File: config.mk
export PLATFORM = asap7
export DESIGN_NAME = wb_queue_flat
export DESIGN_NICKNAME = d
export VERILOG_FILES = /design/src/rtl/wb_queue_if.sv /design/src/rtl/wb_queue.sv /design/src/flat_wrapper.sv
export SDC_FILE = /design/constraint.sdc
export NUM_CORES = 1
export LEC_CHECK = 0
export ABC_AREA = 1
export CORE_AREA = 2 2 32.8 33
export CORNER = TC
export CTS_CLUSTER_DIAMETER = 30
export CTS_CLUSTER_SIZE = 25
export DETAILED_ROUTE_END_ITERATION = 8
export DIE_AREA = 0 0 34.8 35
export DONT_BUFFER_PORTS = 1
export GPL_TIMING_DRIVEN = 0
export PLACE_DENSITY = 0.69
export SLEW_MARGIN = 20
export SYNTH_ARGS = -nofsm -noshare
export SYNTH_HDL_FRONTEND = slang
export SYNTH_SLANG_ARGS = --single-unit
File: constraint.sdc
# times in ps, capacitances in fF
create_clock -name clk -period 690 [get_ports clk]
set_input_delay 0 -clock clk [delete_from_list [all_inputs] [get_ports clk]]
set_output_delay 0 -clock clk [all_outputs]
set_load 1 [all_outputs]
File: src/rtl/wb_queue_if.sv
// Bus bundle for wb_queue: four result lanes in, one register-file write port out.
// Lookup signals exist only when WB_BYPASS_EN is defined.
interface wb_queue_if #(
  parameter int DEPTH = 8
);
  localparam int CW = $clog2(DEPTH) + 1;

  logic        inValid0, inValid1, inValid2, inValid3;
  logic [4:0]  inReg0, inReg1, inReg2, inReg3;
  logic [31:0] inData0, inData1, inData2, inData3;
  logic        inReady;
  logic        wrEnable;
  logic [4:0]  wrReg;
  logic [31:0] wrData;
  logic [CW-1:0] count;
`ifdef WB_BYPASS_EN
  logic [4:0]  lookupReg0, lookupReg1, lookupReg2, lookupReg3;
  logic        lookupHit0, lookupHit1, lookupHit2, lookupHit3;
  logic [31:0] lookupData0, lookupData1, lookupData2, lookupData3;
`endif

  modport slave (
    input  inValid0, inValid1, inValid2, inValid3,
    input  inReg0, inReg1, inReg2, inReg3,
    input  inData0, inData1, inData2, inData3,
    output inReady, wrEnable, wrReg, wrData, count
`ifdef WB_BYPASS_EN
    ,
    input  lookupReg0, lookupReg1, lookupReg2, lookupReg3,
    output lookupHit0, lookupHit1, lookupHit2, lookupHit3,
    output lookupData0, lookupData1, lookupData2, lookupData3
`endif
  );

  modport master (
    output inValid0, inValid1, inValid2, inValid3,
    output inReg0, inReg1, inReg2, inReg3,
    output inData0, inData1, inData2, inData3,
    input  inReady, wrEnable, wrReg, wrData, count
`ifdef WB_BYPASS_EN
    ,
    output lookupReg0, lookupReg1, lookupReg2, lookupReg3,
    input  lookupHit0, lookupHit1, lookupHit2, lookupHit3,
    input  lookupData0, lookupData1, lookupData2, lookupData3
`endif
  );
endinterface

File: src/rtl/wb_queue.sv
// Writeback queue: packs up to four results per cycle, drains one register write per cycle.
// Define WB_BYPASS_EN to add the four combinational pending-write lookup ports.
module wb_queue #(
  parameter int DEPTH = 8
) (
  input logic       clk,
  input logic       rstN,
  wb_queue_if.slave bus
);
  localparam int AW = $clog2(DEPTH);
  localparam int CW = AW + 1;

  logic [4:0]    regMem  [DEPTH];
  logic [31:0]   dataMem [DEPTH];
  logic [AW-1:0] head, tail;
  logic [CW-1:0] cnt;

  logic [3:0]    laneValid;
  logic [4:0]    laneReg  [4];
  logic [31:0]   laneData [4];
  logic [3:0]    laneTake;
  logic [AW-1:0] laneSlot [4];
  logic [2:0]    accCount;
  logic          pop;

  assign laneValid   = {bus.inValid3, bus.inValid2, bus.inValid1, bus.inValid0};
  assign laneReg[0]  = bus.inReg0;
  assign laneReg[1]  = bus.inReg1;
  assign laneReg[2]  = bus.inReg2;
  assign laneReg[3]  = bus.inReg3;
  assign laneData[0] = bus.inData0;
  assign laneData[1] = bus.inData1;
  assign laneData[2] = bus.inData2;
  assign laneData[3] = bus.inData3;

  // Readiness uses only the registered count so it never depends on this cycle's pop.
  assign bus.inReady = (CW'(DEPTH) - cnt) >= CW'(4);
  assign pop         = (cnt != '0);

  // Each accepted lane lands at tail plus the number of accepted lanes before it.
  always_comb begin
    accCount = '0;
    for (int k = 0; k < 4; k++) begin
      laneTake[k] = bus.inReady && laneValid[k] && (laneReg[k] != 5'd0);
      laneSlot[k] = tail + AW'(accCount);
      accCount    = accCount + 3'(laneTake[k]);
    end
  end

  always_ff @(posedge clk) begin
    if (!rstN) begin
      head <= '0;
      tail <= '0;
      cnt  <= '0;
    end else begin
      if (pop) head <= head + AW'(1);
      tail <= tail + AW'(accCount);
      cnt  <= cnt + CW'(accCount) - CW'(pop);
    end
  end

  always_ff @(posedge clk) begin
    for (int k = 0; k < 4; k++) begin
      if (laneTake[k]) begin
        regMem[laneSlot[k]]  <= laneReg[k];
        dataMem[laneSlot[k]] <= laneData[k];
      end
    end
  end

  assign bus.wrEnable = pop;
  assign bus.wrReg    = pop ? regMem[head]  : 5'd0;
  assign bus.wrData   = pop ? dataMem[head] : 32'd0;
  assign bus.count    = cnt;

`ifdef WB_BYPASS_EN
  logic [4:0]    lkReg  [4];
  logic [3:0]    lkHit;
  logic [31:0]   lkData [4];
  logic [AW-1:0] idx;

  assign lkReg[0] = bus.lookupReg0;
  assign lkReg[1] = bus.lookupReg1;
  assign lkReg[2] = bus.lookupReg2;
  assign lkReg[3] = bus.lookupReg3;

  // Scan oldest to newest so the last matching entry supplies the data.
  always_comb begin
    idx = '0;
    for (int k = 0; k < 4; k++) begin
      lkHit[k]  = 1'b0;
      lkData[k] = '0;
      for (int i = 0; i < DEPTH; i++) begin
        idx = head + AW'(i);
        if ((CW'(i) < cnt) && (lkReg[k] != 5'd0) && (regMem[idx] == lkReg[k])) begin
          lkHit[k]  = 1'b1;
          lkData[k] = dataMem[idx];
        end
      end
    end
  end

  assign bus.lookupHit0  = lkHit[0];
  assign bus.lookupHit1  = lkHit[1];
  assign bus.lookupHit2  = lkHit[2];
  assign bus.lookupHit3  = lkHit[3];
  assign bus.lookupData0 = lkData[0];
  assign bus.lookupData1 = lkData[1];
  assign bus.lookupData2 = lkData[2];
  assign bus.lookupData3 = lkData[3];
`endif
endmodule

File: src/flat_wrapper.sv
// flat-port wrapper written by rule: the top's interface ports become plain ports
module wb_queue_flat 
#(
  parameter int DEPTH = 8
)
  (clk, rstN, bus_inValid0, bus_inValid1, bus_inValid2, bus_inValid3, bus_inReg0, bus_inReg1, bus_inReg2, bus_inReg3, bus_inData0, bus_inData1, bus_inData2, bus_inData3, bus_inReady, bus_wrEnable, bus_wrReg, bus_wrData, bus_count);
  wb_queue_if #(.DEPTH(DEPTH)) bus_i ();
  input logic clk;
  input logic rstN;
  input wire logic [$bits(bus_i.inValid0)-1:0] bus_inValid0;
  input wire logic [$bits(bus_i.inValid1)-1:0] bus_inValid1;
  input wire logic [$bits(bus_i.inValid2)-1:0] bus_inValid2;
  input wire logic [$bits(bus_i.inValid3)-1:0] bus_inValid3;
  input wire logic [$bits(bus_i.inReg0)-1:0] bus_inReg0;
  input wire logic [$bits(bus_i.inReg1)-1:0] bus_inReg1;
  input wire logic [$bits(bus_i.inReg2)-1:0] bus_inReg2;
  input wire logic [$bits(bus_i.inReg3)-1:0] bus_inReg3;
  input wire logic [$bits(bus_i.inData0)-1:0] bus_inData0;
  input wire logic [$bits(bus_i.inData1)-1:0] bus_inData1;
  input wire logic [$bits(bus_i.inData2)-1:0] bus_inData2;
  input wire logic [$bits(bus_i.inData3)-1:0] bus_inData3;
  output wire logic [$bits(bus_i.inReady)-1:0] bus_inReady;
  output wire logic [$bits(bus_i.wrEnable)-1:0] bus_wrEnable;
  output wire logic [$bits(bus_i.wrReg)-1:0] bus_wrReg;
  output wire logic [$bits(bus_i.wrData)-1:0] bus_wrData;
  output wire logic [$bits(bus_i.count)-1:0] bus_count;
  assign bus_i.inValid0 = bus_inValid0;
  assign bus_i.inValid1 = bus_inValid1;
  assign bus_i.inValid2 = bus_inValid2;
  assign bus_i.inValid3 = bus_inValid3;
  assign bus_i.inReg0 = bus_inReg0;
  assign bus_i.inReg1 = bus_inReg1;
  assign bus_i.inReg2 = bus_inReg2;
  assign bus_i.inReg3 = bus_inReg3;
  assign bus_i.inData0 = bus_inData0;
  assign bus_i.inData1 = bus_inData1;
  assign bus_i.inData2 = bus_inData2;
  assign bus_i.inData3 = bus_inData3;
  assign bus_inReady = bus_i.inReady;
  assign bus_wrEnable = bus_i.wrEnable;
  assign bus_wrReg = bus_i.wrReg;
  assign bus_wrData = bus_i.wrData;
  assign bus_count = bus_i.count;
  wb_queue #(.DEPTH(DEPTH)) u_core (.clk(clk), .rstN(rstN), .bus(bus_i));
endmodule
Word-level counts from Yosys, hierarchy flattened. Memories as Yosys holds them, arrays and structs flattened. A register that Yosys moved wholly into a read port is not among the register bits. Cells that the tools add are included.

Flip-flop bits (word level): 10. Memories: 2. Input bits: 154. Output and inout port bits: 43. Bits in writable memories: 296.

Memory list: u_core.dataMem (words 8, width 32, read ports 1, clocked after Yosys merged registers in 1, write ports 4, line wb_queue.sv:14) `logic [31:0] dataMem [DEPTH];`; u_core.regMem (words 8, width 5, read ports 1, clocked after Yosys merged registers in 1, write ports 4, line wb_queue.sv:13) `logic [4:0] regMem [DEPTH];`.

Mux-type cells: 14. $add $sub $neg: 11. Reductions and logical operators: 13. $lt $le $gt $ge: 1.

Operators with widths (number): 32-bit 2-to-1 mux (1); 5-bit nonzero test (4); 3-bit 2-to-1 mux (4); 3-bit by 1-bit adder with 3-bit output (3); 3-bit adder (3); 1-bit logical AND (8); 1-bit 2-to-1 mux (8); 5-bit 2-to-1 mux (1); 4-bit by 3-bit adder with 4-bit output (1); 4-bit by 3-bit >= comparator with 1-bit output (second input constant) (1); 4-bit nonzero test (1); 4-bit by 1-bit subtractor with 4-bit output (1); 4-bit subtractor (first input constant) (1); 3-bit by 1-bit adder with 3-bit output (second input constant) (1); 1-bit by 1-bit adder with 2-bit output (1).

Longest topological paths before layout. Gate-level depths: netlist of run 1.

Word-level depth: 9. Mapped depth: 19. Depth with buffers taken out: 17.

Worst setup path before layout of run 1. No wires, ideal clock.

Path type: reg2reg. Start point: register u_core.cnt[2], in the netlist u_core.bus.count[2]. End point: memory u_core.dataMem[2][10]. Library setup time: 21.0 ps. Slack: 79.1 ps. Stages on the path, launching flop included: 19. Arrival time: 589.9 ps. Path buffers: 2. Cell sequence: DFFHQNx1 -> NOR2x1 -> AOI21x1 -> NAND2x2 -> NAND2x1 -> NOR2x1 -> INVx2 -> FAx1 -> INVx1 -> NOR2x1 -> MAJx2 -> NOR2x1 -> NOR3x1 -> NAND2x1 -> NAND3x1 -> BUFx2 -> BUFx2 -> NOR3x1 -> AOI21x1.

RTL lines: from (decl) (line wb_queue.sv:16) `logic [CW-1:0] cnt;`; from (signal assigned) (line wb_queue.sv:58) `cnt <= cnt + CW'(accCount) - CW'(pop);`; to (decl) (line wb_queue.sv:14).

==> summary.md, run 1 <==
| Metric | Value |
|---|---|
| P_sw | 3334 uW |
| Most common cell after layout, fill and taps aside | BUFx2 |
| Via count | 44450 |
| Worst-path cell chain | NAND2x1, AOI21x1, NAND2x2, NAND2x1, NOR2x1, INVx2, FAx1, BUFx3, NAND2x1, MAJx2, NOR2x1, OAI21x1, NOR2x1, NOR2x1, BUFx2, OAI21x1, AOI21x1, BUFx2 |
| Avg WL per Cell | 3.360 um |
| Row count | 114 |
| WL M4 | 2949 um |
| Gate Count Post-Synth | 4246 |
| DIE AREA | 1218 um2 |
| GRT Util Overall | 17.06% |
| Peak supply drop | 5.911 mV |
| Die X-Extent | 34.80 um |
| Mapped Nets | 4404 |
| CTS clk-pin slew, worst paths | 34 ps |
| Ratio of cells with drive above 1 in the final layout | 28.56% |
| Worst path slowest cell | NOR2x1 |
| Post-route cell area | 543.7 um2 |
| Worst setup EP type | flop |
| Tot Pwr | 6270 uW |
| Relative slew slack | 43.53% |
| Flop pwr share | 19.7% |
| Most frequent cells in the layout | BUFx2, AOI21x1, NAND2x1 |
| Vias in the first global route | 39000 |
| Hold Path Sink | u_core.regMem[0][3]$_DFFE_PP_ |
| Critical Path Start | u_core.bus.count[1]$_SDFF_PN0_ |
| Pleak | 0.4800 uW |
| Crit path time final | 674.4 ps |
| Warnings, synthesis | 1 |
| CTS Buf Count | 16 |
| Final ANT Viol Nets | 0 |
| Vert. Die Dim | 35 um |
| Syn Std Cell Area | 469.1 um2 |
| Clock share of power | 5.8% |
| CP peak stage delay | 74 ps |
| RePlAce Congestion | 0.6498 |
| Post-synth ARST share | 0% |
| Fin util | 57.49% |
| Status | finished clean |
| Clock Path Buffers | 3 |
| Buffers on Ports | 0 |
| Seq/Total Area, Yosys | 19.21% |
| Synth cell types | 32 |
| Mean Syn Cell Area | 0.1105 um2 |
| CTS tree | built |
| Clock skew | 9.666 ps |
| First-pass GRT wire length | 25180 um |
| P_int | 2935 uW |
| IO Pins | 197 |
| FMAX | 1483 MHz |
| Total wire length | 18060 um |
| GRT Residual Overflow | 0 |
| R2R Setup Slk | 16 ps |
| Worst EP required | 767 ps |
| Via-to-Cell Ratio | 8.271 |
| Crit Path Class | flop to flop |
| TritonRoute pass-1 iters | 6 |
| Reg2reg path depth | 18 |
| CP Launch Type | flop |
| DRC viols | 0 |
| Worst Hold Class | input port to flop |
| Cell mode on critical path | NOR2x1 |
| Fin Hold WS | 0.9089 ps |
| Switching share of power | 53.18% |
| # Max-Cap Violations | 0 |
| Pwr dens | 11530 nW/um2 |
| Root buffer cell | BUFx8 |
| M2 WL | 5767 um |
| Slew @ Worst Pin | 180.7 ps |
| # setup viols final | 0 |
| Worst Hold Launch | bus_inReg0[3] |
| Largest net degree at the start of global routing | 26 |
| # clock sinks | 309 |
| Core area | 945.7 um2 |
| Initial drt markers | 589 |
| CP Max Fanout | 10 |
| M3 wire length | 8472 um |
| Final Hold Fails | 0 |
| Hpwl dp | 12470 um |
| Synth Flop Type | DFFHQNx1 |
| Synth Register Bits | 309 |
| CTS H-tree lvls | 1 |
| Initial Utilization | 49.60% |
| Fin crit share | 97.74% |
| Logic gate share of total power | 74.5% |
| Hold path cells | 6 |
| Fin nets | 5246 |
| Max Slew Vio Count | 0 |
| R2R Path End | u_core.regMem[4][2]$_DFFE_PP_ |
| R2r startpoint | u_core.bus.count[1]$_SDFF_PN0_ |
| Dpl cell area | 477.5 um2 |
| Worst skew pair latency | 93 ps |
| Antenna diodes | 0 |
| P&R area growth vs syn | 15.90% |
| Arrival @ worst endpoint | 751 ps |
stage by stage:
step                setup WS [ps]  setup TNS (ps)  std cells
detailed placement         -49.14           -3976       4532
CTS                         3.126               0       5365
floorplan                   79.14               0       4246
finish                      15.60               0       5374
global placement           -43.53           -3111       4532
global route              -0.7107          -1.573       5374
kinds of logic (layout without fill, tap and decap cells):
| group | Yosys count | count (layout) | share of synthesized area, % |
|---|---|---|---|
| adders and majority gates | 6 | 6 | 0.2300 |
| buffers and inverters | 890 | 1732 | 11.37 |
| xor gates and xnor gates | 15 | 15 | 0.5128 |
| AOI/OAI and AO/OA | 1799 | 1799 | 41.96 |
| DFF | 309 | 309 | 19.21 |
| and+or+nand+nor | 1227 | 1227 | 26.72 |
worst max-delay path: cells and delay by family (launching register included):
family / cells / cell delay (ps)
AND/OR/NAND/NOR: 8 / 253
flip-flops: 1 / 69
buffers and inverters: 4 / 145
AO/OA/AOI/OAI: 4 / 80
adder cells (fa/ha/maj): 2 / 99
state kept, by name, summed over array words and instances, names as in the netlist, named ones only:
name / flops
u_core.bus.count: 4
u_core.dataMem: 256
u_core.head: 3
u_core.regMem: 40
u_core.tail: 3
repair_timing:
item	in CTS	in global routing
hold endpoints to repair	309	1
gates resized for setup	7	38
setup endpoints to repair	186	178
setup buffers	3	8
hold buffers	812	1
pin swaps	1	3
gates cloned	0	0
power by group through the flow:
stage          combinational [uW]  clock, uW  sequential, uW
3_5_place_dp                 4200          0            1260
2_1_floorplan                3520          0            1240
6_report                     4670        362            1240
3_3_place_gp                 4170          0            1260
4_1_cts                      4520        356            1240
5_1_grt                      4800        371            1250
synth_stat cells, types with 9 or more instances:
| library cell | instances | area, um2 |
|---|---|---|
| AND3x1 | 49 | 4.287 |
| AOI21x1 | 789 | 92.03 |
| NOR2x1 | 296 | 25.89 |
| NAND3x1 | 42 | 6.736 |
| NAND2x2 | 11 | 1.604 |
| AND2x2 | 84 | 7.348 |
| BUFx3 | 56 | 4.899 |
| OAI21x1 | 486 | 56.69 |
| XOR2x2 | 14 | 2.245 |
| NAND2x1 | 509 | 44.53 |
| AOI22x1 | 37 | 5.395 |
| DFFHQNx1 | 309 | 90.10 |
| AO21x1 | 484 | 42.34 |
| OR2x2 | 38 | 3.324 |
| INVx2 | 9 | 0.5249 |
| BUFx2 | 377 | 27.48 |
| NOR3x1 | 192 | 30.79 |
| INVx1 | 437 | 19.11 |
metal layers:
layer | part of all wire [%] | vias up | GRT usage, %
M1 | - | 15650 | -
M2 | 32 | 23910 | 36.24
M3 | 47 | 4272 | 34.39
M4 | 16 | 560 | 7.903
M5 | 4.0 | 54 | 4.090
M6 | 0.75 | 2 | 0.7457
M7 | 0.039 | - | 0.06375
worst max path at each step:
stage / depth (start not counted) / slack, ps / endpoint
6_report: 18 / 16 / u_core.regMem[4][2]$_DFFE_PP_
5_1_grt: 20 / -0.7 / u_core.dataMem[6][24]$_DFFE_PP_
4_1_cts: 20 / 3 / u_core.dataMem[2][17]$_DFFE_PP_
3_5_place_dp: 18 / -49 / u_core.dataMem[2][25]$_DFFE_PP_
3_3_place_gp: 18 / -44 / u_core.dataMem[2][25]$_DFFE_PP_
2_1_floorplan: 18 / 79 / u_core.dataMem[2][10]$_DFFE_PP_
final cells by class:
cell class	instances	area (um2)
plain buffers	443	34.20
clock buffers	17	5.016
clock inverters	1	0.2187
fillers	5309	402.1
inverters	447	19.80
multi-input cells	3047	325.8
flip-flops and latches	309	90.10
well taps	286	8.340
repair buffers	824	60.23
Power figures use the tool's default switching activity.
==> run 2, diff against run 1 <==
--- a/config.mk
+++ b/config.mk
@@ -8,6 +8,7 @@
 export ABC_AREA = 1
 export CORE_AREA = 2 2 32.8 33
 export CORNER = TC
+export CTS_BUF_LIST = BUFx16f_ASAP7_75t_R
 export CTS_CLUSTER_DIAMETER = 30
 export CTS_CLUSTER_SIZE = 25
 export DETAILED_ROUTE_END_ITERATION = 8
==> run 2 against run 1 <==
Routed wire length down 0.97%. Register-to-register slack better by 2 ps. Maximum frequency up 0.23%. Worst hold slack better by 2.4 ps. Sequential share of layout area up 0.42 points. First-iteration DRC count up 3.7%. Sequential cell count unchanged. Combinational power down 4%. Critical path type unchanged. Critical endpoint is now u_core.dataMem[6][31]$_DFFE_PP_.
==> summary.md, run 2 (synthesis results as in run 1) <==
| Metric | Value |
|---|---|
| Status | finished clean |
| Relative slew slack | 44.17% (+0.64 points) |
| Crit Path Class | flop to flop |
| CTS tree | built |
| Vert. Die Dim | 35 um (unchanged) |
| Final ANT Viol Nets | 0 (unchanged) |
| Most frequent cells in the layout | BUFx2, AOI21x1, NAND2x1 |
| FMAX | 1486 MHz (+0.23%) |
| P_sw | 3291 uW (-1.3%) |
| Row count | 114 (unchanged) |
| Worst Hold Class | input port to flop |
| First-pass GRT wire length | 24860 um (-1.3%) |
| Fin nets | 5064 (-3.5%) |
| Worst setup EP type | flop |
| Initial drt markers | 611 (+3.7%) |
| DRC viols | 0 (unchanged) |
| TritonRoute pass-1 iters | 4 (-2) |
| RePlAce Congestion | 0.6498 (unchanged) |
| Flop pwr share | 20.2% (+0.5 points) |
| Total wire length | 17880 um (-0.97%) |
| Dpl cell area | 477.5 um2 (unchanged) |
| Total negative slack | 0 ps (unchanged) |
| Antenna diodes | 0 (unchanged) |
| Worst Hold Launch | bus_inReg2[1] |
| DIE AREA | 1218 um2 (unchanged) |
| R2R Setup Slk | 17 ps (+2 ps) |
| Avg WL per Cell | 3.444 um (+2.5%) |
| Fin crit share | 97.52% (-0.22 points) |
| R2R Path End | u_core.dataMem[6][31]$_DFFE_PP_ |
| Final Hold Fails | 0 (unchanged) |
| Peak supply drop | 6.028 mV (+2.0%) |
| Via count | 43350 (-2.5%) |
| Clock skew | 8.031 ps (-1.635 ps) |
| CTS Buf Count | 16 (unchanged) |
| R2r startpoint | u_core.bus.count[2]$_SDFF_PN0_ |
| Hold Path Sink | u_core.regMem[2][1]$_DFFE_PP_ |
| FILL cells | 5363 (+1.0%) |
| Vias in the first global route | 38000 (-2.6%) |
| Max Slew Vio Count | 0 (unchanged) |
| Reg2reg path depth | 19 (+1) |
| Crit path time final | 672.9 ps (-1.532 ps) |
| Hold path cells | 6 (unchanged) |
| Pleak | 0.4669 uW (-2.7%) |
| Worst EP required | 754 ps (-13 ps) |
| # clock sinks | 309 (unchanged) |
| Post-route cell area | 530.4 um2 (-2.4%) |
| Most common cell after layout, fill and taps aside | BUFx2 |
| Root buffer cell | BUFx16f |
| IO Pins | 197 (unchanged) |
| P_int | 2827 uW (-3.7%) |
| GRT Residual Overflow | 0 (unchanged) |
| Largest net degree at the start of global routing | 26 (unchanged) |
| Clock share of power | 6.2% (+0.4 points) |
| # Max-Cap Violations | 0 (unchanged) |
| Initial Utilization | 49.60% (unchanged) |
| Arrival @ worst endpoint | 737 ps (-14 ps) |
| Ratio of cells with drive above 1 in the final layout | 25.91% (-2.7 points) |
| Slew @ Worst Pin | 178.7 ps (-2.042 ps) |
| Die X-Extent | 34.80 um (unchanged) |
| P&R area growth vs syn | 13.06% |
| Final WS setup | 17.13 ps (+1.532 ps) |
| # setup viols final | 0 (unchanged) |
| Largest register FFs | 256 (unchanged) |
| Via-to-Cell Ratio | 8.350 (+0.95%) |
| Clock Path Buffers | 3 (unchanged) |
| Fin util | 56.08% (-1.4 points) |
| Core area | 945.7 um2 (unchanged) |
| Worst skew pair latency | 78 ps (-15 ps) |
| CTS H-tree lvls | 1 (unchanged) |
| Buffers on Ports | 0 (unchanged) |
| Logic gate share of total power | 73.6% (-0.9 points) |
| CP Launch Type | flop |
| CP Max Fanout | 10 (unchanged) |
| GRT Util Overall | 16.89% (-0.17 points) |
| CTS clk-pin slew, worst paths | 24 ps (-10 ps) |
| Switching share of power | 53.78% (+0.60 points) |
| Hpwl dp | 12470 um (unchanged) |
| Worst slack at placement | -49.14 ps (unchanged) |
| Pwr dens | 11540 nW/um2 (about the same) |
==> run 2: cell count changes in the layout (fill, tap and decap cells not counted) <==
| cell | previous run | this run |
|---|---|---|
| BUFx16f | 14 | 17 |
| BUFx2 | 1155 | 998 |
| BUFx3 | 100 | 77 |
| BUFx4f | 6 | 4 |
| BUFx8 | 3 | 0 |
| INVx2 | 7 | 11 |
| INVx3 | 5 | 1 |
==> run 2: metrics by stage <==
step	std cells	hold WS (ps)	power (uW)
2_1_floorplan	4246	2.557	4759
3_3_place_gp	4532	3.815	5427
3_5_place_dp	4532	4.015	5457
4_1_cts	5187	0.2113	6000
5_1_grt	5192	4.495	6263
6_report	5192	3.337	6118
==> run 2: final cells by class <==
cell class,count,area (um2),share of cell area [%]
clock inverters,1,0.2187,0.04123
plain buffers,443,33.84,6.380
clock buffers,17,5.453,1.028
flip-flops and latches,309,90.10,16.99
repair buffers,642,46.90,8.844
well taps,286,8.340,1.572
inverters,447,19.74,3.722
multi-input cells,3047,325.8,61.42
==> run 2: worst max path at each step <==
stage,cells after the start,start,slack [ps],endpoint
after floorplan,18,u_core.bus.count[2]$_SDFF_PN0_,79,u_core.dataMem[2][10]$_DFFE_PP_
after CTS,19,u_core.bus.count[1]$_SDFF_PN0_,0.04,u_core.dataMem[6][27]$_DFFE_PP_
after global routing,18,u_core.bus.count[2]$_SDFF_PN0_,-2,u_core.dataMem[6][3]$_DFFE_PP_
after detailed placement,18,u_core.bus.count[1]$_SDFF_PN0_,-49,u_core.dataMem[2][25]$_DFFE_PP_
final,19,u_core.bus.count[2]$_SDFF_PN0_,17,u_core.dataMem[6][31]$_DFFE_PP_
after global placement,18,u_core.bus.count[2]$_SDFF_PN0_,-44,u_core.dataMem[2][25]$_DFFE_PP_
==> run 2: per-layer routing <==
metal | share of wire [%] | wire [um] | track usage [%] | vias up
M1 | - | - | - | 15290
M2 | 32 | 5716 | 35.88 | 23350
M3 | 47 | 8424 | 33.99 | 4154
M4 | 17 | 2968 | 8.052 | 519
M5 | 4.0 | 708 | 4.209 | 40
M6 | 0.34 | 60 | 0.3062 | 2
M7 | 0.017 | 3 | 0.02732 | -
==> run 2: power by group through the flow <==
| stage | clock network [uW] | logic [uW] | registers, uW |
|---|---|---|---|
| CTS | 374 | 4390 | 1240 |
| floorplan | 0 | 3520 | 1240 |
| finish | 380 | 4500 | 1240 |
| global route | 390 | 4620 | 1250 |
| global placement | 0 | 4170 | 1260 |
| detailed placement | 0 | 4200 | 1260 |
==> run 2: timing repair <==
item / in CTS / in global routing
pin swaps: 0 / 2
cloned: 0 / 0
resized for setup: 8 / 10
setup buffers: 2 / 5
hold buffers: 635 / 0
hold endpoints to repair: 309 / 0
setup endpoints to repair: 181 / 230
==> run 2: critical path, stage by stage, from the launching register on <==
cell      delay (ps)
DFFHQNx1          75
NOR2x1            20
AOI21x1           16
NAND2x2           40
NAND2x1           21
NOR2x1            30
INVx2             20
FAx1              71
INVx1             28
NOR2x1            19
MAJx2             35
NAND2x1           27
AOI21x1           18
NAND2x1           31
BUFx2             58
BUFx2             60
NOR2x1            26
AOI21x1           19
AOI21x1           14
AOI21x1           14
==> run 3, diff against run 2 <==
--- a/config.mk
+++ b/config.mk
@@ -6,16 +6,18 @@
 export NUM_CORES = 1
 export LEC_CHECK = 0
 export ABC_AREA = 1
-export CORE_AREA = 2 2 32.8 33
+export CELL_PAD_IN_SITES_DETAIL_PLACEMENT = 1
+export CELL_PAD_IN_SITES_GLOBAL_PLACEMENT = 2
+export CORE_AREA = 2 2 36 36.2
 export CORNER = TC
 export CTS_BUF_LIST = BUFx16f_ASAP7_75t_R
 export CTS_CLUSTER_DIAMETER = 30
 export CTS_CLUSTER_SIZE = 25
 export DETAILED_ROUTE_END_ITERATION = 8
-export DIE_AREA = 0 0 34.8 35
+export DIE_AREA = 0 0 38 38.2
 export DONT_BUFFER_PORTS = 1
 export GPL_TIMING_DRIVEN = 0
-export PLACE_DENSITY = 0.69
+export PLACE_DENSITY = 0.84
 export SLEW_MARGIN = 20
 export SYNTH_ARGS = -nofsm -noshare
 export SYNTH_HDL_FRONTEND = slang
==> run 3 against run 2 <==
The run now ends with setup timing unresolved. Clock power rose by 1%. Final cell count rose by 0.31%. Count of clock-buffer cells in the layout did not move.
==> summary.md, run 3 (synthesis results as in run 1) <==
| Metric | Value |
|---|---|
| Status | finished with violations |
| Failing checks | setup timing |
| DIE AREA | 1452 um2 (+19%) |
| Most common cell after layout, fill and taps aside | BUFx2 |
| Root buffer cell | BUFx16f |
| Row count | 126 (+11%) |
| R2R Setup Slk | -1 ps (-18 ps) |
| FMAX | 1447 MHz (-2.7%) |
| TritonRoute pass-1 iters | 7 (+3) |
| GRT Util Overall | 15.78% (-1.1 points) |
| Final WS setup | -1.214 ps (-18.35 ps) |
| Hold path cells | 6 (unchanged) |
| CTS clk-pin slew, worst paths | 35 ps (+11 ps) |
| Vert. Die Dim | 38.20 um (+9.1%) |
| Worst skew pair latency | 82 ps (+4 ps) |
| Worst setup EP type | flop |
| CP Launch Type | flop |
| Max Slew Vio Count | 0 (unchanged) |
| First-pass GRT wire length | 27100 um (+9.0%) |
| P&R area growth vs syn | 13.27% |
| # setup viols final | 2 (+2) |
| Total negative slack | -1.665 ps (-1.665 ps) |
| R2R Path End | u_core.dataMem[5][14]$_DFFE_PP_ |
| CTS Buf Count | 16 (unchanged) |
| Reg2reg path depth | 17 (-2) |
| RePlAce Congestion | 0.6342 (-2.4%) |
| Total wire length | 19930 um (+11%) |
| Antenna diodes | 0 (unchanged) |
| Final ANT Viol Nets | 0 (unchanged) |
| Via-to-Cell Ratio | 8.478 (+1.5%) |
| Buffers on Ports | 0 (unchanged) |
| Arrival @ worst endpoint | 753 ps (+16 ps) |
| Peak supply drop | 5.127 mV (-15%) |
| Hold Path Sink | u_core.regMem[6][2]$_DFFE_PP_ |
| FILL cells | 8355 (+56%) |
| Most frequent cells in the layout | BUFx2, AOI21x1, NAND2x1 |
| # clock sinks | 309 (unchanged) |
| Clock Path Buffers | 3 (unchanged) |
| Initial Utilization | 40.66% (-8.9 points) |
| Largest register FFs | 256 (unchanged) |
| Vias in the first global route | 39310 (+3.5%) |
| Hpwl dp | 13910 um (+12%) |
| Worst EP required | 752 ps (-2 ps) |
| Largest net degree at the start of global routing | 26 (unchanged) |
| Core area | 1154 um2 (+22%) |
| Pleak | 0.4685 uW (+0.34%) |
| Avg WL per Cell | 3.828 um (+11%) |
| R2r startpoint | u_core.bus.count[1]$_SDFF_PN0_ |
| CP Max Fanout | 10 (unchanged) |
| Ratio of cells with drive above 1 in the final layout | 25.70% (-0.21 points) |
| Worst Hold Class | input port to flop |
| Pwr dens | 11720 nW/um2 (+1.6%) |
| Crit Path Class | flop to flop |
| Final Hold Fails | 0 (unchanged) |
| GRT Residual Overflow | 0 (unchanged) |
| RSZ-0062 raised after global routing | yes |
| Via count | 44150 (+1.8%) |
| Crit path time final | 691.2 ps (+18.35 ps) |
| Worst slack at placement | -63.38 ps (-14.25 ps) |
| CTS H-tree lvls | 1 (unchanged) |
| Fin nets | 5050 (-0.28%) |
| Slew @ Worst Pin | 169.4 ps (-9.276 ps) |
| DRC viols | 0 (unchanged) |
| CTS tree | built |
| # Max-Cap Violations | 0 (unchanged) |
| Relative slew slack | 47.07% (+2.9 points) |
| Clock skew | 11.02 ps (+2.987 ps) |
| Fin crit share | 100.2% (+2.7 points) |
| Die X-Extent | 38 um (+9.2%) |
| Initial drt markers | 685 (+12%) |
| IO Pins | 197 (unchanged) |
| Worst Hold Launch | bus_inReg3[2] |
## run 3: per-stage QoR
stage / hold slack (ps) / power (uW) / utilization (%) / std cells / cell area [um2]
after CTS: 0.05697 / 6066 / 45.83 / 5191 / 528.7
after floorplan: 2.557 / 4759 / - / 4246 / 469.1
after global routing: 1.138 / 6386 / 46.06 / 5208 / 531.4
after detailed placement: 3.423 / 5535 / 41.46 / 4562 / 478.3
after global placement: 3.485 / 5494 / 41.46 / 4562 / 478.3
final: 0.8084 / 6227 / 46.06 / 5208 / 531.4
## run 3: what timing repair did
action                                  in CTS  in global routing
gates resized for setup                      5                 60
hold endpoints to repair                   309                  1
endpoints found under the setup margin     223                241
pin swaps                                    1                  4
hold buffers                               609                  1
gates cloned                                 0                  1
setup buffers                                2                 16
## run 3: cell type report
type | count | area (um2) | area share (%)
Multi-Input combinational cell | 3048 | 325.9 | 61.34
Sequential cell | 309 | 90.10 | 16.96
Timing Repair Buffer | 628 | 46.16 | 8.687
Buffer | 442 | 34.51 | 6.495
Inverter | 447 | 19.79 | 3.723
Tap cell | 316 | 9.215 | 1.734
Clock buffer | 17 | 5.453 | 1.026
Clock inverter | 1 | 0.2187 | 0.04116
## run 3: worst max path at each step
stage	from	endpoint	slack, ps
after floorplan	u_core.bus.count[2]$_SDFF_PN0_	u_core.dataMem[2][10]$_DFFE_PP_	79
after global placement	u_core.bus.count[2]$_SDFF_PN0_	u_core.dataMem[2][6]$_DFFE_PP_	-57
after detailed placement	u_core.bus.count[1]$_SDFF_PN0_	u_core.dataMem[2][6]$_DFFE_PP_	-63
after CTS	u_core.bus.count[1]$_SDFF_PN0_	u_core.dataMem[6][16]$_DFFE_PP_	0.4
after global routing	u_core.bus.count[1]$_SDFF_PN0_	u_core.dataMem[5][14]$_DFFE_PP_	-16
final	u_core.bus.count[1]$_SDFF_PN0_	u_core.dataMem[5][14]$_DFFE_PP_	-1
## run 3: critical path, stage by stage, from the launching register on
cell and delay (ps):
DFFHQNx1 72, NAND2x1 24, AOI21x1 21, NAND2x2 40, NAND2x1 20, NOR2x1 28, INVx2 20, FAx1 89
BUFx3 36, NAND2x1 12, MAJx2 28, NOR2x1 17, OAI21x1 26, NOR2x1 28, NOR2x1 76, BUFx2 71
OAI21x1 27, AOI21x1 15
## run 3: per-layer routing
metal,global-route usage [%],share of wire [%],vias up,wire length (um)
M7,0.2418,0.14,-,27
M6,0.04659,0.12,12,23
M5,3.430,3.5,31,705
M4,6.029,13,424,2553
M3,31.77,47,3441,9459
M2,35.27,36,24980,7164
M1,-,-,15260,-
## run 3: power by group
group	total (uW)	internal (uW)	switching, uW
registers	1240	1090	153
logic	4600	1600	3010
clock network	385	174	211
